The PDK used here is ASAP7 with modified .lib files: the timing, capacitance and power values were changed, while the .lef, .gds and wire RC files are unchanged. All results below are for the modified .lib, and differ from what the original PDK gives.

$ cat src/rtl/ir_nec_pkg.sv
// ir_nec_pkg: decoder states, NEC width windows in 56.25 us sampling ticks, and the window test.
package ir_nec_pkg;
   typedef enum logic [2:0] {IDLE, LEAD_MARK, LEAD_SPACE, BIT_MARK, BIT_SPACE, STOP, RPT_STOP} state_t;
   localparam logic [7:0] LEAD_MARK_MIN  = 8'd144;
   localparam logic [7:0] LEAD_MARK_MAX  = 8'd176;
   localparam logic [7:0] LEAD_SPACE_MIN = 8'd72;
   localparam logic [7:0] LEAD_SPACE_MAX = 8'd88;
   localparam logic [7:0] RPT_SPACE_MIN  = 8'd36;
   localparam logic [7:0] RPT_SPACE_MAX  = 8'd44;
   localparam logic [7:0] BIT_MARK_MIN   = 8'd7;
   localparam logic [7:0] BIT_MARK_MAX   = 8'd13;
   localparam logic [7:0] SPACE0_MIN     = 8'd7;
   localparam logic [7:0] SPACE0_MAX     = 8'd13;
   localparam logic [7:0] SPACE1_MIN     = 8'd25;
   localparam logic [7:0] SPACE1_MAX     = 8'd35;
   function automatic logic in_window(input logic [7:0] cnt, input logic [7:0] lo, input logic [7:0] hi);
      return (cnt >= lo) && (cnt <= hi);
   endfunction
endpackage

$ cat src/rtl/ir_sync_tick.sv
// ir_sync_tick: 2-flop synchronizers for ir_in/nec_clk and a one-clk tick on each nec_clk rising edge.
module ir_sync_tick (
   input  logic clk,
   input  logic reset_n,
   input  logic nec_clk,
   input  logic ir_in,
   output logic ir_s,
   output logic tick
);
   logic [1:0] ir_q, ir_d;
   logic [2:0] nec_q, nec_d;
   always_comb begin
      ir_d  = {ir_q[0], ir_in};
      nec_d = {nec_q[1:0], nec_clk};
   end
   always_ff @(posedge clk) begin
      if (!reset_n) begin
         ir_q  <= 2'b11;
         nec_q <= 3'b000;
      end else begin
         ir_q  <= ir_d;
         nec_q <= nec_d;
      end
   end
   assign ir_s = ir_q[1];
   assign tick = nec_q[1] & ~nec_q[2];
endmodule

$ cat src/rtl/ir_nec_decoder.sv
// ir_nec_decoder: measures mark/space widths on nec_clk ticks and decodes NEC frames and repeat codes.
module ir_nec_decoder
   import ir_nec_pkg::*;
#(
   parameter int MAX_TICKS = 200,
   parameter bit CHECK_INV = 1'b1
) (
   input  logic       clk,
   input  logic       reset_n,
   input  logic       nec_clk,
   input  logic       ir_in,
   output logic [7:0] addr,
   output logic [7:0] cmd,
   output logic       valid,
   output logic       rpt,
   output logic       err,
   output logic       busy
);
   localparam logic [7:0] MAX_T = 8'(MAX_TICKS);
   state_t      state_q, state_d;
   logic [7:0]  cnt_q, cnt_d, cnt_inc;
   logic [31:0] sr_q, sr_d;
   logic [4:0]  bitcnt_q, bitcnt_d;
   logic        level_q, level_d;
   logic [7:0]  addr_q, addr_d, cmd_q, cmd_d;
   logic        valid_q, valid_d, rpt_q, rpt_d, err_q, err_d;
   logic        ir_s, tick, level_change, mark_ok, s0, s1, inv_ok;
   ir_sync_tick u_sync (
      .clk     (clk),
      .reset_n (reset_n),
      .nec_clk (nec_clk),
      .ir_in   (ir_in),
      .ir_s    (ir_s),
      .tick    (tick)
   );
   always_comb begin
      state_d      = state_q;
      cnt_d        = cnt_q;
      sr_d         = sr_q;
      bitcnt_d     = bitcnt_q;
      level_d      = level_q;
      addr_d       = addr_q;
      cmd_d        = cmd_q;
      valid_d      = 1'b0;
      rpt_d        = 1'b0;
      err_d        = 1'b0;
      cnt_inc      = (cnt_q == 8'hFF) ? cnt_q : cnt_q + 8'd1;
      level_change = ir_s != level_q;
      mark_ok      = in_window(cnt_q, BIT_MARK_MIN, BIT_MARK_MAX);
      s0           = in_window(cnt_q, SPACE0_MIN, SPACE0_MAX);
      s1           = in_window(cnt_q, SPACE1_MIN, SPACE1_MAX);
      inv_ok       = !CHECK_INV || ((sr_q[15:8] == ~sr_q[7:0]) && (sr_q[31:24] == ~sr_q[23:16]));
      if (tick) begin
         level_d = ir_s;
         cnt_d   = level_change ? 8'd1 : cnt_inc;
         // cnt_q holds the width of the level that just ended
         if (!level_change) begin
            if (state_q != IDLE && cnt_inc >= MAX_T) begin
               err_d   = 1'b1;
               state_d = IDLE;
            end
         end else begin
            case (state_q)
               IDLE: state_d = ir_s ? IDLE : LEAD_MARK;
               LEAD_MARK: begin
                  state_d = in_window(cnt_q, LEAD_MARK_MIN, LEAD_MARK_MAX) ? LEAD_SPACE : IDLE;
                  err_d   = state_d == IDLE;
               end
               LEAD_SPACE: begin
                  bitcnt_d = 5'd0;
                  state_d  = in_window(cnt_q, LEAD_SPACE_MIN, LEAD_SPACE_MAX) ? BIT_MARK :
                             in_window(cnt_q, RPT_SPACE_MIN, RPT_SPACE_MAX) ? RPT_STOP : IDLE;
                  err_d    = state_d == IDLE;
               end
               BIT_MARK: begin
                  state_d = mark_ok ? BIT_SPACE : IDLE;
                  err_d   = !mark_ok;
               end
               BIT_SPACE: begin
                  sr_d     = (s0 || s1) ? {s1, sr_q[31:1]} : sr_q;
                  bitcnt_d = (s0 || s1) ? bitcnt_q + 5'd1 : bitcnt_q;
                  state_d  = !(s0 || s1) ? IDLE : (bitcnt_q == 5'd31) ? STOP : BIT_MARK;
                  err_d    = !(s0 || s1);
               end
               STOP: begin
                  valid_d = mark_ok && inv_ok;
                  err_d   = !valid_d;
                  addr_d  = valid_d ? sr_q[7:0] : addr_q;
                  cmd_d   = valid_d ? sr_q[23:16] : cmd_q;
                  state_d = IDLE;
               end
               RPT_STOP: begin
                  rpt_d   = mark_ok;
                  err_d   = !mark_ok;
                  state_d = IDLE;
               end
               default: state_d = IDLE;
            endcase
         end
      end
   end
   always_ff @(posedge clk) begin
      if (!reset_n) begin
         state_q  <= IDLE;
         cnt_q    <= 8'd0;
         sr_q     <= 32'd0;
         bitcnt_q <= 5'd0;
         level_q  <= 1'b1;
         addr_q   <= 8'd0;
         cmd_q    <= 8'd0;
         valid_q  <= 1'b0;
         rpt_q    <= 1'b0;
         err_q    <= 1'b0;
      end else begin
         state_q  <= state_d;
         cnt_q    <= cnt_d;
         sr_q     <= sr_d;
         bitcnt_q <= bitcnt_d;
         level_q  <= level_d;
         addr_q   <= addr_d;
         cmd_q    <= cmd_d;
         valid_q  <= valid_d;
         rpt_q    <= rpt_d;
         err_q    <= err_d;
      end
   end
   assign addr  = addr_q;
   assign cmd   = cmd_q;
   assign valid = valid_q;
   assign rpt   = rpt_q;
   assign err   = err_q;
   assign busy  = state_q != IDLE;
endmodule

$ cat config.mk
export PLATFORM = asap7
export DESIGN_NAME = ir_nec_decoder
export DESIGN_NICKNAME = d
export VERILOG_FILES = /design/src/rtl/ir_nec_pkg.sv /design/src/rtl/ir_sync_tick.sv /design/src/rtl/ir_nec_decoder.sv
export SDC_FILE = /design/constraint.sdc
export NUM_CORES = 1
export LEC_CHECK = 0
export BC_NLDM_LIB_FILES = /design/modified/asap7sc7p5t_AO_RVT_FF_nldm_211120.lib /design/modified/asap7sc7p5t_INVBUF_RVT_FF_nldm_220122.lib /design/modified/asap7sc7p5t_OA_RVT_FF_nldm_211120.lib /design/modified/asap7sc7p5t_SIMPLE_RVT_FF_nldm_211120.lib /design/modified/asap7sc7p5t_SEQ_RVT_FF_nldm_220123.lib
export BUFFER_PORTS_ARGS = -buffer_cell BUFx2_ASAP7_75t_R
export CELL_PAD_IN_SITES_DETAIL_PLACEMENT = 0
export CELL_PAD_IN_SITES_GLOBAL_PLACEMENT = 2
export CORE_AREA = 1 1 9.8 18.6
export CORNER = BC
export CTS_BUF_LIST = BUFx4_ASAP7_75t_R
export DETAILED_ROUTE_END_ITERATION = 10
export DIE_AREA = 0 0 10.8 19.6
export MAX_ROUTING_LAYER = M5
export PLACE_DENSITY = 0.74
export REMOVE_ABC_BUFFERS = 1
export SYNTH_ARGS = -nofsm -noshare
export SYNTH_HDL_FRONTEND = slang
export SYNTH_HIERARCHICAL = 1
export SYNTH_MINIMUM_KEEP_SIZE = 0
export SYNTH_SLANG_ARGS = --single-unit
export TNS_END_PERCENT = 50
$ cat constraint.sdc
# times in ps, capacitances in fF
create_clock -name clk -period 248 [get_ports clk]
set_input_delay 37.2 -clock clk [delete_from_list [all_inputs] [get_ports clk]]
set_output_delay 37.2 -clock clk [all_outputs]
set_load 1 [all_outputs]
$ cat asap7_excerpts/config.mk
# Excerpt of asap7/config.mk
# The design's config.mk overrides what is set with ?=.
export DONT_USE_CELLS          = *x1p*_ASAP7* *xp*_ASAP7*
export DONT_USE_CELLS          += SDF* ICG*
export IO_PLACER_H             ?= M4
export IO_PLACER_V             ?= M5
export MIN_ROUTING_LAYER       ?= M2
export MIN_CLK_ROUTING_LAYER   ?= M4
export MAX_ROUTING_LAYER       ?= M7
$ cat asap7_excerpts/tech.lef
# Excerpt of asap7/lef/asap7_tech_1x_201209.lef
LAYER M2
  TYPE ROUTING ;
  DIRECTION HORIZONTAL ;
  WIDTH 0.018 ;
  PITCH 0.045 0.036 ;
END M2
LAYER M3
  TYPE ROUTING ;
  DIRECTION VERTICAL ;
  PITCH 0.036 ;
  WIDTH 0.018 ;
END M3
LAYER M4
  TYPE ROUTING ;
  DIRECTION HORIZONTAL ;
  PITCH 0.048 ;
  WIDTH 0.024 ;
END M4
LAYER M5
  TYPE ROUTING ;
  DIRECTION VERTICAL ;
  PITCH 0.048 ;
  WIDTH 0.024 ;
END M5
LAYER M6
  TYPE ROUTING ;
  DIRECTION HORIZONTAL ;
  PITCH 0.064 ;
  WIDTH 0.032 ;
END M6
LAYER M7
  TYPE ROUTING ;
  DIRECTION VERTICAL ;
  PITCH 0.064 ;
  WIDTH 0.032 ;
  TYPE ROUTING ;
  DIRECTION VERTICAL ;
END M7
# Excerpt of asap7/lef/asap7sc7p5t_28_R_1x_220121a.lef
SITE asap7sc7p5t
  CLASS CORE ;
  SIZE 0.054 BY 0.270 ;
END asap7sc7p5t
$ cat asap7_excerpts/setRC.tcl
# Excerpt of asap7/setRC.tcl
# Resistance in kohm and capacitance in fF, per um of wire. Final timing uses extracted values instead.
set_layer_rc -layer M2 -resistance 4.62311E-02 -capacitance 1.84542E-01
set_layer_rc -layer M3 -resistance 3.63251E-02 -capacitance 1.53955E-01
set_layer_rc -layer M4 -resistance 2.03083E-02 -capacitance 1.89434E-01
set_layer_rc -layer M5 -resistance 1.93005E-02 -capacitance 1.71593E-01
set_layer_rc -layer M6 -resistance 1.18619E-02 -capacitance 1.76146E-01
set_layer_rc -layer M7 -resistance 1.25311E-02 -capacitance 1.47030E-01
set_wire_rc -signal -resistance 3.23151E-02 -capacitance 1.73323E-01
set_wire_rc -clock -resistance 5.13971E-02 -capacitance 1.44549E-01
$ cat asap7_excerpts/modified/cells.lib
/* modified .lib: these are not the original PDK's values */
/* Excerpt of the modified library that the flow read. It holds, for a selection of cell families,
   the type with the most instances after synthesis (run 1). Some cells of the worst setup path
   after layout (run 1) are included. Some of that path's arcs have their delay table, with only the
   index points near the path's slews and loads. The other tables are samples, cut to their first
   index points. Units and nominal conditions, the same in each file, are given once. Everything
   else is left out. */
/* /design/modified/asap7sc7p5t_AO_RVT_FF_nldm_211120.lib (modified) */
library (asap7sc7p5t_AO_RVT_FF_nldm_211120) {
  delay_model : table_lookup;
  capacitive_load_unit (1,ff);
  leakage_power_unit : "1pW";
  time_unit : "1ps";
  voltage_unit : "1V";
  nom_voltage : 0.77;
  lu_table_template (delay_template_7x7_x1) {
    variable_1 : input_net_transition;
    variable_2 : total_output_net_capacitance;
  }
  power_lut_template (power_template_7x7_x1) {
    variable_1 : input_transition_time;
    variable_2 : total_output_net_capacitance;
  }
  cell (AO21x1_ASAP7_75t_R) {
    area : 0.08748;
    leakage_power () {
      value : 87.7562;
    }
    pin (Y) {
      direction : output;
      function : "(A1 * A2) + (B)";
      max_capacitance : 46.08;
      timing () {
        related_pin : "A1";
        timing_sense : positive_unate;
        timing_type : combinational;
        cell_rise (delay_template_7x7_x1) {
          index_1 ("5, 10, 20");
          index_2 ("0.72, 1.44");
          values ( \
            "20.9194, 24.7785", \
            "22.4089, 26.2744", \
            "24.8751, 28.8113" \
          );
        }
      }
      internal_power () {
        related_pin : "B";
        when : "(!A1 * !A2)";
        rise_power (power_template_7x7_x1) {
          index_1 ("5, 10, 20");
          index_2 ("0.72, 1.44, 2.88");
          values ( \
            "0.143247, 0.149986, 0.155831", \
            "0.136369, 0.141915, 0.147964", \
            "0.132342, 0.137369, 0.143757" \
          );
        }
      }
    }
    pin (A1) {
      direction : input;
      capacitance : 0.483606;
    }
    pin (A2) {
      direction : input;
      capacitance : 0.494655;
    }
    pin (B) {
      direction : input;
      capacitance : 0.494881;
    }
  }
}
/* /design/modified/asap7sc7p5t_INVBUF_RVT_FF_nldm_220122.lib (modified) */
library (asap7sc7p5t_INVBUF_RVT_FF_nldm_211120) {
  lu_table_template (delay_template_7x7_x1) {
    variable_1 : input_net_transition;
    variable_2 : total_output_net_capacitance;
  }
  cell (BUFx2_ASAP7_75t_R) {
    area : 0.0729;
    leakage_power () {
      value : 82.6297;
    }
    pin (Y) {
      direction : output;
      function : "A";
      max_capacitance : 92.16;
    }
    pin (A) {
      direction : input;
      capacitance : 0.502027;
    }
  }
  cell (BUFx6f_ASAP7_75t_R) {
    area : 0.1458;
    pin (Y) {
      direction : output;
      function : "A";
      max_capacitance : 184.32;
      timing () {
        related_pin : "A";
        timing_sense : positive_unate;
        timing_type : combinational;
        cell_fall (delay_template_7x7_x1) {
          index_1 ("10, 20, 40");
          index_2 ("2.88, 5.76, 11.52, 23.04, 46.08");
          values ( \
            "18.0429, 20.2285, 23.9558, 30.5061, 42.9854", \
            "22.1948, 24.4143, 28.0733, 34.6199, 47.1323", \
            "28.1538, 30.4965, 34.3251, 41.013, 53.5691" \
          );
        }
      }
    }
    pin (A) {
      direction : input;
      capacitance : 1.15985;
    }
  }
  cell (INVx1_ASAP7_75t_R) {
    area : 0.04374;
    leakage_power () {
      value : 34.247;
    }
    pin (Y) {
      direction : output;
      function : "!A";
      max_capacitance : 46.08;
      timing () {
        related_pin : "A";
        timing_sense : negative_unate;
        timing_type : combinational;
        cell_rise (delay_template_7x7_x1) {
          index_1 ("5, 10");
          index_2 ("0.72, 1.44");
          values ( \
            "6.48656, 8.95298", \
            "8.33247, 11.0532" \
          );
        }
      }
    }
    pin (A) {
      direction : input;
      capacitance : 0.546973;
    }
  }
}
/* /design/modified/asap7sc7p5t_OA_RVT_FF_nldm_211120.lib (modified) */
library (asap7sc7p5t_OA_RVT_FF_nldm_211120) {
  lu_table_template (delay_template_7x7_x1) {
    variable_1 : input_net_transition;
    variable_2 : total_output_net_capacitance;
  }
  power_lut_template (power_template_7x7_x1) {
    variable_1 : input_transition_time;
    variable_2 : total_output_net_capacitance;
  }
  cell (OA211x2_ASAP7_75t_R) {
    area : 0.11664;
    leakage_power () {
      value : 118.66;
    }
    pin (Y) {
      direction : output;
      function : "(A1 * B * C) + (A2 * B * C)";
      max_capacitance : 92.16;
      internal_power () {
        related_pin : "C";
        when : "(!A1 * A2 * B)";
        rise_power (power_template_7x7_x1) {
          index_1 ("5, 10, 20");
          index_2 ("1.44, 2.88");
          values ( \
            "0.493417, 0.506316", \
            "0.488841, 0.501303", \
            "0.483162, 0.49369" \
          );
        }
      }
    }
    pin (A1) {
      direction : input;
      capacitance : 0.530343;
    }
    pin (A2) {
      direction : input;
      capacitance : 0.559011;
    }
    pin (B) {
      direction : input;
      capacitance : 0.428277;
    }
    pin (C) {
      direction : input;
      capacitance : 0.438316;
    }
  }
  cell (OA21x2_ASAP7_75t_R) {
    area : 0.10206;
    pin (Y) {
      direction : output;
      function : "(A1 * B) + (A2 * B)";
      max_capacitance : 92.16;
      timing () {
        related_pin : "A2";
        timing_sense : positive_unate;
        timing_type : combinational;
        cell_fall (delay_template_7x7_x1) {
          index_1 ("5, 10");
          index_2 ("1.44, 2.88");
          values ( \
            "17.0597, 19.5696", \
            "18.4708, 20.9291" \
          );
        }
      }
    }
    pin (A1) {
      direction : input;
      capacitance : 0.60599;
    }
    pin (A2) {
      direction : input;
      capacitance : 0.63552;
    }
    pin (B) {
      direction : input;
      capacitance : 0.623595;
    }
  }
}
/* /design/modified/asap7sc7p5t_SIMPLE_RVT_FF_nldm_211120.lib (modified) */
library (asap7sc7p5t_SIMPLE_RVT_FF_nldm_250407) {
  lu_table_template (delay_template_7x7) {
    variable_1 : input_net_transition;
    variable_2 : total_output_net_capacitance;
  }
  cell (AND2x2_ASAP7_75t_R) {
    area : 0.08748;
    cell_leakage_power : 84.9922;
    leakage_power () {
      value : 84.9922;
    }
    pin (Y) {
      direction : output;
      function : "(A * B)";
      max_capacitance : 92.16;
      timing () {
        related_pin : "B";
        timing_sense : positive_unate;
        timing_type : combinational;
        cell_fall (delay_template_7x7) {
          index_1 ("10, 20, 40");
          index_2 ("1.44, 2.88, 5.76");
          values ( \
            "17.4401, 19.9527, 24.2355", \
            "21.022, 23.5174, 27.819", \
            "26.4092, 29.0624, 33.4727" \
          );
        }
      }
    }
    pin (A) {
      direction : input;
      capacitance : 0.452422;
    }
    pin (B) {
      direction : input;
      capacitance : 0.461609;
    }
  }
  cell (NAND2x1_ASAP7_75t_R) {
    area : 0.08748;
    cell_leakage_power : 70.1019;
    leakage_power () {
      value : 70.1019;
    }
    pin (Y) {
      direction : output;
      function : "(!A) + (!B)";
      max_capacitance : 46.08;
      timing () {
        related_pin : "A";
        timing_sense : negative_unate;
        timing_type : combinational;
        cell_rise (delay_template_7x7) {
          index_1 ("5, 10");
          index_2 ("0.72, 1.44, 2.88");
          values ( \
            "8.68553, 10.9281, 15.2872", \
            "10.5213, 12.7772, 17.166" \
          );
        }
      }
    }
    pin (A) {
      direction : input;
      capacitance : 0.927923;
    }
    pin (B) {
      direction : input;
      capacitance : 0.929273;
    }
  }
  cell (NOR2x1_ASAP7_75t_R) {
    area : 0.08748;
    cell_leakage_power : 50.4602;
    leakage_power () {
      value : 50.4602;
    }
    pin (Y) {
      direction : output;
      function : "(!A * !B)";
      max_capacitance : 46.08;
      timing () {
        related_pin : "A";
        timing_sense : negative_unate;
        timing_type : combinational;
        cell_rise (delay_template_7x7) {
          index_1 ("5, 10, 20");
          index_2 ("0.72, 1.44, 2.88");
          values ( \
            "7.00172, 8.95111, 12.7639", \
            "8.25938, 10.271, 14.1028", \
            "9.87965, 12.278, 16.5358" \
          );
        }
      }
    }
    pin (A) {
      direction : input;
      capacitance : 0.936918;
    }
    pin (B) {
      direction : input;
      capacitance : 0.949603;
    }
  }
  cell (OR3x1_ASAP7_75t_R) {
    area : 0.08748;
    cell_leakage_power : 135.42;
    leakage_power () {
      value : 135.42;
    }
    pin (Y) {
      direction : output;
      function : "(A) + (B) + (C)";
      max_capacitance : 46.08;
    }
    pin (A) {
      direction : input;
      capacitance : 0.725601;
    }
    pin (B) {
      direction : input;
      capacitance : 0.680638;
    }
    pin (C) {
      direction : input;
      capacitance : 0.717357;
    }
  }
  cell (OR4x2_ASAP7_75t_R) {
    area : 0.11664;
    pin (Y) {
      direction : output;
      function : "(A) + (B) + (C) + (D)";
      max_capacitance : 92.16;
      timing () {
        related_pin : "A";
        timing_sense : positive_unate;
        timing_type : combinational;
        cell_fall (delay_template_7x7) {
          index_1 ("5, 10, 20");
          index_2 ("1.44, 2.88, 5.76");
          values ( \
            "31.5404, 35.2493, 41.1777", \
            "32.7097, 36.413, 42.3385", \
            "35.6566, 39.3493, 45.2794" \
          );
        }
      }
    }
    pin (A) {
      direction : input;
      capacitance : 0.729218;
    }
    pin (B) {
      direction : input;
      capacitance : 0.681507;
    }
    pin (C) {
      direction : input;
      capacitance : 0.678968;
    }
    pin (D) {
      direction : input;
      capacitance : 0.698984;
    }
  }
  cell (XNOR2x2_ASAP7_75t_R) {
    area : 0.16038;
    cell_leakage_power : 220.742;
    leakage_power () {
      value : 220.742;
    }
    pin (Y) {
      direction : output;
      function : "(A * B) + (!A * !B)";
      max_capacitance : 92.16;
      timing () {
        related_pin : "A";
        timing_sense : non_unate;
        timing_type : combinational;
        cell_rise (delay_template_7x7) {
          index_1 ("5, 10, 20");
          index_2 ("1.44, 2.88");
          values ( \
            "21.7721, 24.1528", \
            "22.9852, 25.3717", \
            "25.1085, 27.4919" \
          );
        }
      }
    }
    pin (A) {
      direction : input;
      capacitance : 1.158;
    }
    pin (B) {
      direction : input;
      capacitance : 1.08534;
    }
  }
}
/* /design/modified/asap7sc7p5t_SEQ_RVT_FF_nldm_220123.lib (modified) */
library (asap7sc7p5t_SEQ_RVT_FF_nldm_220123) {
  lu_table_template (delay_template_7x7) {
    variable_1 : input_net_transition;
    variable_2 : total_output_net_capacitance;
  }
  power_lut_template (passive_power_template_7x1) {
    variable_1 : input_transition_time;
  }
  cell (DFFHQNx1_ASAP7_75t_R) {
    area : 0.2916;
    leakage_power () {
      value : 200.428;
    }
    pin (QN) {
      direction : output;
      function : "IQN";
      max_capacitance : 46.08;
    }
    pin (CLK) {
      direction : input;
      capacitance : 0.475029;
      internal_power () {
        when : "(!D * !QN)";
        fall_power (passive_power_template_7x1) {
          index_1 ("5, 10, 20");
          values ( \
            "0.883225, 0.876096, 0.86975" \
          );
        }
      }
    }
    pin (D) {
      direction : input;
      capacitance : 0.565429;
    }
    ff (IQN,IQNN) {
      clocked_on : "CLK";
      next_state : "!D";
    }
  }
  cell (DFFHQNx2_ASAP7_75t_R) {
    area : 0.30618;
    pin (QN) {
      direction : output;
      function : "IQN";
      max_capacitance : 92.16;
      timing () {
        related_pin : "CLK";
        timing_sense : non_unate;
        timing_type : rising_edge;
        cell_fall (delay_template_7x7) {
          index_1 ("20, 40");
          index_2 ("2.88, 5.76, 11.52");
          values ( \
            "64.2002, 72.876, 85.8982", \
            "69.4562, 78.1267, 91.1468" \
          );
        }
      }
    }
    pin (CLK) {
      direction : input;
      capacitance : 0.474983;
    }
    pin (D) {
      direction : input;
      capacitance : 0.565613;
    }
    ff (IQN,IQNN) {
      clocked_on : "CLK";
      next_state : "!D";
    }
  }
}
# results with the modified .lib
Word level (Yosys, flattened, before mapping)
Cells that the tools add are included.
{"block": "op_classes", "n_reduce_logical": 26, "addsub": 2, "magnitude_cmp": 11, "eq_ne": 12, "n_bitwise": 4, "n_mux": 17}
{"operator": "two-way mux 3 bit", "count": 7}
{"operator": "AND reduction 4 bit", "count": 5}
{"operator": "== test 8 bit", "count": 2}
{"operator": ">= comparator 8 bit, second input constant", "count": 2}
{"operator": "<= comparator 8 x 6 -> 1 bit, second input constant", "count": 2}
{"operator": "two-way mux 8 bit", "count": 2}
{"operator": "inverter 8 bit", "count": 2}
{"operator": "case mux 3 bit (5 select lines)", "count": 1}
{"operator": "case mux 5 bit (2 select lines)", "count": 1}
{"operator": "== test 3 bit, second input constant", "count": 3}
{"operator": "logical NOT 3 bit", "count": 3}
{"operator": "adder 8 x 1 -> 8 bit, second input constant", "count": 1}
{"operator": "== test 8 bit, second input constant", "count": 1}
{"operator": ">= comparator 8 x 3 -> 1 bit, second input constant", "count": 1}
{"operator": ">= comparator 8 x 5 -> 1 bit, second input constant", "count": 1}
{"operator": ">= comparator 8 x 6 -> 1 bit, second input constant", "count": 1}
{"operator": ">= comparator 8 x 7 -> 1 bit, second input constant", "count": 1}
{"operator": "<= comparator 8 x 4 -> 1 bit, second input constant", "count": 1}
{"operator": "<= comparator 8 x 7 -> 1 bit, second input constant", "count": 1}
{"operator": "<= comparator 8 bit, second input constant", "count": 1}
{"operator": "logical AND 1 bit", "count": 8}
{"operator": "== test 3 x 2 -> 1 bit, second input constant", "count": 2}
{"operator": "adder 5 x 1 -> 5 bit, second input constant", "count": 1}
{"operator": "== test 5 bit, second input constant", "count": 1}
{"operator": "other kinds (15)", "count": 21}
{"block": "totals", "elab_cells": 84, "output_inout_bits": 20, "inputBits": 4, "reg_bits": 73}

Logic depth before layout (Yosys ltp)
Gate-level depths: netlist (run 1).
{"block": "depth", "ltp_word": 7, "mapped_depth": 9, "depth_no_buf": 7}

Modules after synthesis
The synthesis (run 1) kept the hierarchy.
{"mod": "ir_nec_decoder", "seq_area_each_um2": 19.829, "cells_per_inst": 427, "n_inst": 1, "area_each_um2": 52.473}
{"mod": "ir_sync_tick", "seq_area_each_um2": 1.458, "cells_per_inst": 15, "n_inst": 1, "area_each_um2": 2.406}

Least setup slack after synthesis (run 1)
No wires, ideal clock.
{"block": "synth_timing", "path_type": "register to register", "start": "reg cnt_q[3]", "end": "reg state_q[2]", "path_slack_ps": -26.3, "synth_period_minus_slack_ps": 274.3, "required_time_ps": 227.9, "arrival_ps": 254.2, "setup_ps": 20.1, "stages_incl_launch_ff": 8, "n_path_buf": 2, "path_cell_list": "DFFHQNx1 > BUFx6f > OA31x2 > OR4x2 > OAI22x1 > AO221x1 > AO32x1 > BUFx2"}
{"block": "synth_via", "elab_chain_len": 6, "elab_cells_between_ends": 26, "classes_between": "1 x add/sub; 9 x order compare; 1 x eq/ne; 7 x mux; 8 x reduce/logical"}
{"element": "start, declared", "line": "ir_nec_decoder.sv:21", "text": "logic [7:0] cnt_q, cnt_d, cnt_inc;"}
{"element": "start signal, assigned", "line": "ir_nec_decoder.sv:116", "text": "cnt_q <= cnt_d;"}
{"element": "adder 8 x 1 -> 8 bit, or another cell as far along", "line": "ir_nec_decoder.sv:47", "text": "cnt_inc = (cnt_q == 8'hFF) ? cnt_q : cnt_q + 8'd1;"}
{"element": "two-way mux 8 bit or logical AND 1 bit (tied branches)", "line": "ir_nec_decoder.sv:47, ir_nec_pkg.sv:17"}
{"element": ">= comparator 8 bit, or another cell as far along", "line": "ir_nec_decoder.sv:58", "text": "if (state_q != IDLE && cnt_inc >= MAX_T) begin"}
{"element": "logical AND 1 bit, or another cell as far along", "line": "ir_nec_decoder.sv:58"}
{"element": "nonzero test 2 bit (no line) or case mux 3 bit (5 select lines) (tied branches)"}
{"element": "AND reduction 2 bit (no line) or two-way mux 3 bit (tied branches)"}
{"element": "end signal, assigned", "line": "ir_nec_decoder.sv:115", "text": "state_q <= state_d;"}
{"element": "end, declared", "line": "ir_nec_decoder.sv:20", "text": "state_t state_q, state_d;"}
Parallel ways exist; a longest one is shown, timed or not.
A chain may end at the register's enable or synchronous reset.

Worst setup path after layout (run 1)
{"block": "layout_timing", "start": "reg cnt_q[3]", "end": "reg addr_q[3], in the netlist addr[3]"}
{"block": "layout_via", "elab_chain_len": 4, "elab_cells_between_ends": 5, "classes_between": "2 x order compare; 3 x reduce/logical"}
{"element": ">= comparator 8 x 3 -> 1 bit or <= comparator 8 x 4 -> 1 bit (tied branches)", "line": "ir_nec_pkg.sv:17", "text": "return (cnt >= lo) && (cnt <= hi);"}
{"element": "logical AND 1 bit *", "line": "ir_nec_pkg.sv:17"}
{"element": "logical AND 1 bit *", "line": "ir_nec_decoder.sv:86", "text": "valid_d = mark_ok && inv_ok;"}
{"element": "AND reduction 4 bit (no line) *"}
{"element": "end signal, assigned", "line": "ir_nec_decoder.sv:120", "text": "addr_q <= addr_d;"}
{"element": "end, declared", "line": "ir_nec_decoder.sv:25", "text": "logic [7:0] addr_q, addr_d, cmd_q, cmd_d;"}
Mark *: on every way between the ends. The rest lies on a longest branch, timed or not.

Cells and area after synthesis (run 1), for the excerpt's cell types
{"lib_cell": "DFFHQNx1", "count": 73, "area_um2": 21.287}
{"lib_cell": "INVx1", "count": 72, "area_um2": 3.149}
{"lib_cell": "AO21x1", "count": 41, "area_um2": 3.587}
{"lib_cell": "OA211x2", "count": 39, "area_um2": 4.549}
{"lib_cell": "BUFx2", "count": 25, "area_um2": 1.822}
{"lib_cell": "OA21x2", "count": 24, "area_um2": 2.449}
{"lib_cell": "AND2x2", "count": 23, "area_um2": 2.012}
{"lib_cell": "NOR2x1", "count": 23, "area_um2": 2.012}
{"lib_cell": "XNOR2x2", "count": 17, "area_um2": 2.726}
{"lib_cell": "NAND2x1", "count": 13, "area_um2": 1.137}
{"lib_cell": "OR3x1", "count": 10, "area_um2": 0.875}
{"lib_cell": "BUFx6f", "count": 2, "area_um2": 0.292}
{"lib_cell": "OR4x2", "count": 1, "area_um2": 0.117}
{"lib_cell": "types not in the excerpt (19)", "count": 79, "area_um2": 8.865}
{"lib_cell": "all cells", "count": 442, "area_um2": 54.879}

Cell delays on the worst setup path of the routed design (run 1)
With extracted wires. A load is pins plus wire; the timer also models wire resistance, so a delay can differ from the table's value at that load.
{"block": "layout_launch", "path_type": "register to register", "launch_clock_arrival_ps": 62.6}
{"lib_cell": "DFFHQNx2", "arc": "CLK to QN", "edge_in_out": "rise to fall", "input_wire_delay_ps": 0.0, "input_slew_ps": 21.3, "load_cap_fF": 4.55, "arc_delay_ps": 69.3}
{"lib_cell": "OA31x2", "arc": "B1 to Y", "edge_in_out": "fall to fall", "input_wire_delay_ps": 0.6, "input_slew_ps": 35.6, "load_cap_fF": 0.92, "arc_delay_ps": 28.2}
{"lib_cell": "OR4x2", "arc": "A to Y", "edge_in_out": "fall to fall", "input_wire_delay_ps": 0.1, "input_slew_ps": 9.0, "load_cap_fF": 4.66, "arc_delay_ps": 39.3}
{"lib_cell": "BUFx6f", "arc": "A to Y", "edge_in_out": "fall to fall", "input_wire_delay_ps": 1.0, "input_slew_ps": 25.2, "load_cap_fF": 2.11, "arc_delay_ps": 23.1}
{"lib_cell": "OR4x1", "arc": "A to Y", "edge_in_out": "fall to fall", "input_wire_delay_ps": 0.2, "input_slew_ps": 7.8, "load_cap_fF": 2.83, "arc_delay_ps": 33.4}
{"lib_cell": "BUFx6f", "arc": "A to Y", "edge_in_out": "fall to fall", "input_wire_delay_ps": 0.3, "input_slew_ps": 23.7, "load_cap_fF": 15.43, "arc_delay_ps": 29.6}
{"lib_cell": "AND2x2", "arc": "B to Y", "edge_in_out": "fall to fall", "input_wire_delay_ps": 4.4, "input_slew_ps": 28.3, "load_cap_fF": 0.70, "arc_delay_ps": 21.9}
{"lib_cell": "OA21x2", "arc": "A2 to Y", "edge_in_out": "fall to fall", "input_wire_delay_ps": 0.1, "input_slew_ps": 6.7, "load_cap_fF": 0.72, "arc_delay_ps": 16.3}
{"block": "layout_path_end", "arrival_ps": 330.3, "required_time_ps": 311.6, "path_slack_ps": -18.7}

# results with the modified .lib
==> results of run 1 <==
==> worst paths after layout <==
kind | start | endpoint | slack, ps | cells past startpoint
hold / removal | reset_n | u_sync/ir_q[1] | 8 | 2
hold reg to reg | u_sync/ir_q[0] | u_sync/ir_q[1] | 40 | 1
setup / recovery | cnt_q[3] | addr[3] | -19 | 7
setup reg to reg | cnt_q[3] | addr[3] | -19 | 7
==> worst register-to-register path: stages (launching register included) <==
cell,delay (ps)
DFFHQNx2,69
OA31x2,29
OR4x2,39
BUFx6f,24
OR4x1,34
BUFx6f,30
AND2x2,26
OA21x2,16
==> sequential cells by signal (all words and copies together), names as in the netlist <==
name and count:
addr 8, bitcnt_q 5, cmd 8, cnt_q 8
err 1, level_q 1, rpt 1, sr_q 32
state_q 3, u_sync/ir_q 2, u_sync/nec_q 3, valid 1
==> final cells by class <==
type | instances | area, um^2
well taps | 128 | 3.73
flip-flops and latches | 73 | 21.4
clock buffers | 11 | 1.12
inverters | 73 | 3.24
fillers | 815 | 85.3
clock inverters | 4 | 0.306
multi-input cells | 262 | 27.8
repair buffers | 92 | 8.27
==> cells in the final DEF, fill, tap and decap left out, types with 2 or more instances in the layout <==
cell type	count
AND4x1	8
BUFx3	54
OA21x2	24
DFFHQNx2	6
NAND2x1	12
OR5x1	2
AO32x1	7
AND2x2	22
BUFx4	11
BUFx6f	10
OR3x1	10
OA211x2	39
INVx2	3
OR2x2	7
AO21x1	40
OR4x1	7
NOR2x1	23
OAI21x1	6
XNOR2x2	17
AO221x1	2
INVx3	3
OAI22x1	2
AOI211x1	5
XOR2x2	2
AND2x4	5
AND3x1	14
BUFx2	27
DFFHQNx1	67
INVx1	70
==> power by group <==
group	internal [mW]	switching (mW)
Sequential	0.534	0.000955
Combinational	0.0202	0.0148
Clock	0.212	0.147
Total	0.766	0.162
==> what timing repair did <==
item	CTS	global route
setup buffers	6	2
pin swaps	9	31
resized for setup	7	13
setup endpoints to repair	55	56
cloned	2	2
hold buffers	4	0
hold endpoints to repair	2	0
==> cells by family after synthesis <==
family,count (synthesis)
AOI/OAI and AO/OA,127
xor gates and xnor gates,19
buffers and inverters,108
DFF,73
and+or+nand+nor,115
==> per-stage QoR <==
stage / cells / worst slack [ps]
final: 643 / -18.7
after global routing: 643 / -23.3
after CTS: 639 / -17.9
after detailed placement: 612 / -24.4
after global placement: 612 / -20.3
after floorplan: 407 / -118
==> layer usage <==
metal  share of wire, %  vias to the layer above  global-route usage, %
M1                    -                     1619                      -
M2                   34                     2124                   12.0
M3                   59                      137                   16.6
M4                  3.9                       32                   1.73
M5                  3.3                        0                   2.54
M6                    0                        0                      -
M7                    0                        -                      -
==> impl_summary.md, run 1 <==
Synthesis
The flip-flop cell with the highest count after synthesis is DFFHQNx1. The top cell type by total area after synthesis is DFFHQNx1. After synthesis, the most frequently instantiated cells are DFFHQNx1 (73), INVx1 (72), AO21x1 (41). The synthesized area is around 55 um^2.

For this run, asynchronously set or reset flops after synthesis account for 0%. The post-synthesis share of cell area spent on full adders, half adders and majority gates is 0%. The count of yosys warnings during synthesis is 33. Of the total synthesized cell area, the portion taken by XOR and XNOR cells is 5.55%. The synthesized netlist contains 32 unique library cells.

The sequential fraction of the synthesis area is between 30% and 40%. By area the synthesized netlist is led by DFFHQNx1 (39%), OA211x2 (8.3%), AO21x1 (6.5%), INVx1 (5.7%), XNOR2x2 (5.0%). The main combinational cell family by area after synthesis is compound AO/OA/AOI/OAI gates. The cell with the most instances after synthesis is DFFHQNx1. The gate count after technology mapping is 442. A synthesized cell averages roughly 0.12 um^2. In this run, synthesis produced a sequential element count of 73. The post-synthesis compound-gate area fraction is about a quarter. The simple-gate share of the synthesized area is 19.6%. The share of the synthesized area in the top cell type is 38.8%.

Timing
Setup repair after global routing could not meet its margin everywhere. Clock skew on the completed layout was measured at 3.13 ps. The max-slew violation count is 0. The final total negative setup slack is -301 ps.

The post-route minimum period is between 200 and 300 ps. The worst hold slack is 7.85 ps. The number of failing hold endpoints at the final stage came to 0. The maximum frequency from static timing analysis is roughly 3700 MHz.

In the post-route analysis, the smallest setup slack over all paths is -18.7 ps. The share of the clock period used by the worst path is 108%. The worst pin sits at a relative slew slack of between 70% and 80%. The final setup violation count is 25.

The slew at the pin closest to its max-slew limit is around 85 ps.

Cells and area
For this run, the post-layout net count is a little over 500. The ratio of cells with drive above 1 in the final layout is between 40% and 50%. The growth of design area from synthesis to finish is 20.1%.

The number of antenna repair diodes is 0. The finished cells cover between 60 and 70 um^2. The final design utilization is between 40 and 50%.

Place
The final HPWL from detailed placement is about 850 um. The port buffer count is 23. The instance area at placement is roughly 63 um^2. The weighted congestion at the end of routability-driven global placement is roughly 0.62.

Drt
After the first detailed-routing iteration, the DRC count stood at between 100 and 150. The iteration count of the initial detailed-routing pass is 4. After detailed routing, the average wire length per cell comes to 1.79 um.

The DRC violations left is 0. Using the TritonRoute via totals, the vias-per-cell ratio works out to between 6 and 7. The wire length on M4 is around 45 um. The sum of M3 wire segment lengths after detailed routing is 676 um. The total wire length after detailed routing is approximately 1100 um. The M2 wire length is between 300 and 400 um. The number of routed nets with antenna violations is 0.

Detailed routing inserted a total of 3,912 vias.

Setup path
The worst setup path is captured at a register. The arrival time of data at the critical path endpoint is 330 ps. Together, buffers and inverters on the worst path number 2.

In this design, the critical path's most frequently occurring cell is BUFx6f. Walking the worst path, the cells encountered are OA31x2 > OR4x2 > BUFx6f > OR4x1 > BUFx6f > AND2x2 > OA21x2. The worst setup path is launched from a register. The largest stage delay on the critical path is 69 ps. Of all nets on the critical path, the largest fanout is 19. The slowest stage of the critical path is the DFFHQNx2 cell. The kind of cell adding the most delay to the critical path is simple AND/OR/NAND/NOR gates. The required time at the worst-slack endpoint is 312 ps. The class of the most critical setup path is register to register.

Global routing
The first global-routing pass estimated 1810 um of wire. Summed over all layers, the global routing overflow is 0. The via count of the first global-routing pass is about 3,900. The pin count of the biggest net entering global routing is 34. For this run, the total global-route usage over all layers was measured as under 10%.

Hold path
The tightest min-delay check is of the input port to register type.

Clocking
In this run the clock root is driven by a BUFx4. CTS built an H-tree with a depth of 3. TritonCTS built the clock tree. In this run, CTS created clock tree buffers numbering 9. At the later pin of the worst-skew pair, clock insertion delay measures 63 ps. The post-CTS clock slew at the launch and capture registers of the worst setup and hold paths is about 22 ps. The number of clock sinks is 73. The maximum count of clock buffers along a single path is 2.

Run status
The run finished, with violations left. The final reports fail on negative setup slack.

Floorplanning
The standard cell core area is 151 um^2. The boundary pin count is 24. From left edge to right edge, the die measures around 11 um.

The area of the die is 212 um^2. The initial utilization of the core area, before any placement, comes to 36.3%. Row generation in the floorplan step produced 64 rows.

The chip height is just under 20 um.

Power
The worst-case IR drop observed on VDD is 3.88 mV. The standby leakage power is around 57 nW. Power comes to just over 900 uW. Dividing total power by cell area gives a power density of about 14,000 nW/um^2.

Run
Across the run, the number of max-cap violations was 0.
Note: power is estimated with default switching activity, not from simulation.
==> inputs of run 2 (changes only) <==
--- a/config.mk
+++ b/config.mk
@@ -6,7 +6,7 @@
 export NUM_CORES = 1
 export LEC_CHECK = 0
 export BC_NLDM_LIB_FILES = /design/modified/asap7sc7p5t_AO_RVT_FF_nldm_211120.lib /design/modified/asap7sc7p5t_INVBUF_RVT_FF_nldm_220122.lib /design/modified/asap7sc7p5t_OA_RVT_FF_nldm_211120.lib /design/modified/asap7sc7p5t_SIMPLE_RVT_FF_nldm_211120.lib /design/modified/asap7sc7p5t_SEQ_RVT_FF_nldm_220123.lib
-export BUFFER_PORTS_ARGS = -buffer_cell BUFx2_ASAP7_75t_R
+export BUFFER_PORTS_ARGS = -buffer_cell BUFx4_ASAP7_75t_R
 export CELL_PAD_IN_SITES_DETAIL_PLACEMENT = 0
 export CELL_PAD_IN_SITES_GLOBAL_PLACEMENT = 2
 export CORE_AREA = 1 1 9.8 18.6
# results with the modified .lib
==> impl_summary.md, run 2 (synthesis gave the netlist of run 1 again) <==
Timing
The share of the clock period used by the worst path is 107%. Setup violations remaining at the end of the flow were counted as 55. At the pin with the least slew margin, the transition time is roughly 100 ps.

Measured against its own limit, the worst slew margin works out to slightly below 70%. The max-slew violation count is 0. Setup slack on the critical path of the routed design comes to -17.8 ps. Subtracting the final worst setup slack from the clock period gives between 200 and 300 ps. Derived from the worst setup path, the maximum achievable clock frequency is between 3000 and 4000 MHz. The tightest hold path in the finished design has a slack of between 5 and 6 ps. The final total negative setup slack is -477 ps.

Setup repair after global routing could not meet its margin everywhere. The number of failing hold endpoints at the final stage is 0. The worst setup skew after layout is 4.00 ps.

Clocking
No sink is reached through more buffers than the 2 on the longest clock path. The clock latency on the worst-skew pair is between 60 and 70 ps. Clock-pin slew was measured on the worst setup and hold paths at around 25 ps. The TritonCTS clock tree is done. CTS built an H-tree with a depth of 3.

The tree built by TritonCTS fans out to 73 sinks. The cell at the root of the clock tree is BUFx4. Buffers inserted during clock tree synthesis total 9.

Power
The worst voltage drop across the vdd grid is roughly 3.7 mV. The total power per unit cell area is approximately 14,000 nW/um^2. The standby leakage power is roughly 57 nW. After layout, the design draws a total of slightly above 900 uW.

Setup path
The class of the most critical setup path is register to register. The worst register-to-register path begins at cnt_q[3]. The kind of launch point of the worst setup path is a register. The required time at the worst-slack endpoint is roughly 310 ps. The endpoint of the worst-slack reg-to-reg timing path is cmd[3]. The worst setup path is captured at a register. In this run the worst path has a maximum fanout of 12. The number of cells on the worst reg-to-reg path is 7. The arrival time of data at the critical path endpoint is 331 ps. The register-to-register path setup slack is -18 ps.

Floorplanning
The standard cell core area is 151 um^2. The area of the die is 212 um^2. In this run the core area contains 64 standard-cell rows. From bottom edge to top edge, the die measures 19.6 um.

The boundary pin count is 24. The initial utilization of the core area, before any placement, comes to between 30% and 40%. The die is 10.8 um wide.

Place
The minimum setup slack after placement is -22.5 ps. The final HPWL from detailed placement is approximately 840 um. The weighted congestion at the end of routability-driven global placement is ~0.60.

The instance area at placement is 63.4 um^2. In this run, placement finished with an instance count of 614. In this run the tool buffered the top-level ports with 23 buffer cells.

Drt
The routed design has roughly 1200 um of wire. Once detail routing completed, the nets flagged for antenna violations numbered 0. The DRC violations left is 0. The highest layer touched by signal routing is M5. In the routed layout, each cell is associated on average with a via count of slightly above 6.

The first detailed-routing pass ran for 4 iterations. The sum of M3 wire segment lengths after detailed routing is between 600 and 700 um. The wire length on M4 is 43 um. The first routing iteration left 97 violations.

The total via count after detailed routing is 3,901. The average wire length per cell after detail routing is about 1.8 um. In the final routing, the length of wire on M2 measures 392 um.

Global routing
After global routing the overflow that remains totals 0. The via count of the first global-routing pass came to roughly 3,700. The overall fraction of global-route tracks in use is a little under a tenth. The first global-routing pass estimated between 1500 and 2000 um of wire.

Entering global routing, the biggest net connects 46 pins.

Hold path
The hold path endpoint is u_sync/nec_q[0]. The min-delay analysis places its worst path in the category input port to register. The worst hold path passes through 3 cells. The source of the worst hold timing path is nec_clk.

Run status
The final reports fail on negative setup slack. The run finished, with violations left.

Cells and area
The final design utilization is 43.6%. In the layout the commonest cells are INVx1 (72), DFFHQNx1 (70), BUFx3 (52). The number of antenna diodes in the final layout is 0.

The library cell used most frequently in the layout, excluding fill and tap cells, is INVx1. In the final design database the tool counted 510 nets. The final instance count without filler cells is around 640. The growth of design area from synthesis to finish is 20.1%. The flip-flop count of the largest register after layout is 32. Of the cells placed in the final design, the portion with a size suffix greater than 1 is between 40 and 50%. Ranked by flip-flop count, first place goes to sr_q. With fillers left out, the area of the finished cells amounts to 65.9 um^2.

Run
Max-cap violations in this run came to 0.
[run 2: changes by cell type in the layout (fill, tap and decap cells not counted), moves of 2 or more]
cell	delta
BUFx2	-24
BUFx3	-2
BUFx4	+21
BUFx6f	-2
DFFHQNx1	+3
DFFHQNx2	-3
INVx1	+2
INVx3	-2
[run 2: area by class of cell]
| class | instances | area [um^2] |
|---|---|---|
| multi-input cells | 262 | 27.7 |
| well taps | 128 | 3.73 |
| flip-flops and latches | 73 | 21.3 |
| inverters | 73 | 3.21 |
| fillers | 789 | 85.2 |
| repair buffers | 87 | 8.41 |
| clock inverters | 6 | 0.496 |
| clock buffers | 10 | 1.02 |
[run 2: timing repair]
item                                    CTS  global route
pin swaps                                15             3
setup buffers                             2             1
endpoints found under the hold margin     2             0
resized for setup                        10             2
endpoints found under the setup margin   56            57
hold buffers                              2             0
cloned                                    4             1
[run 2: routing by layer]
layer  track usage, %  up-vias
M1                  -     1610
M2               13.1     2123
M3               16.4      137
M4               1.24       31
M5               2.69        0
M6                  -        0
M7                  -        -
[run 2: critical path: stages (launching register included)]
cell and delay (ps):
DFFHQNx2 70, OA31x2 28, OR4x2 40, BUFx3 24
OR4x1 30, BUFx3 32, AND2x2 23, OA21x2 16
[run 2: where the power goes]
group,switching [mW],internal (mW)
Clock,0.159,0.200
Sequential,0.00106,0.535
Combinational,0.0145,0.0193
Total,0.174,0.754
[run 2: worst max-delay path by stage]
stage	from	endpoint	slack, ps	depth (start not counted)
floorplan	cnt_q[4]	sr_q[31]	-118	5
finish	cnt_q[3]	cmd[3]	-18	7
global placement	cnt_q[4]	state_q[1]	-21	7
detailed placement	cnt_q[4]	state_q[1]	-22	7
CTS	cnt_q[3]	addr[1]	-18	7
global route	cnt_q[3]	addr[2]	-22	7
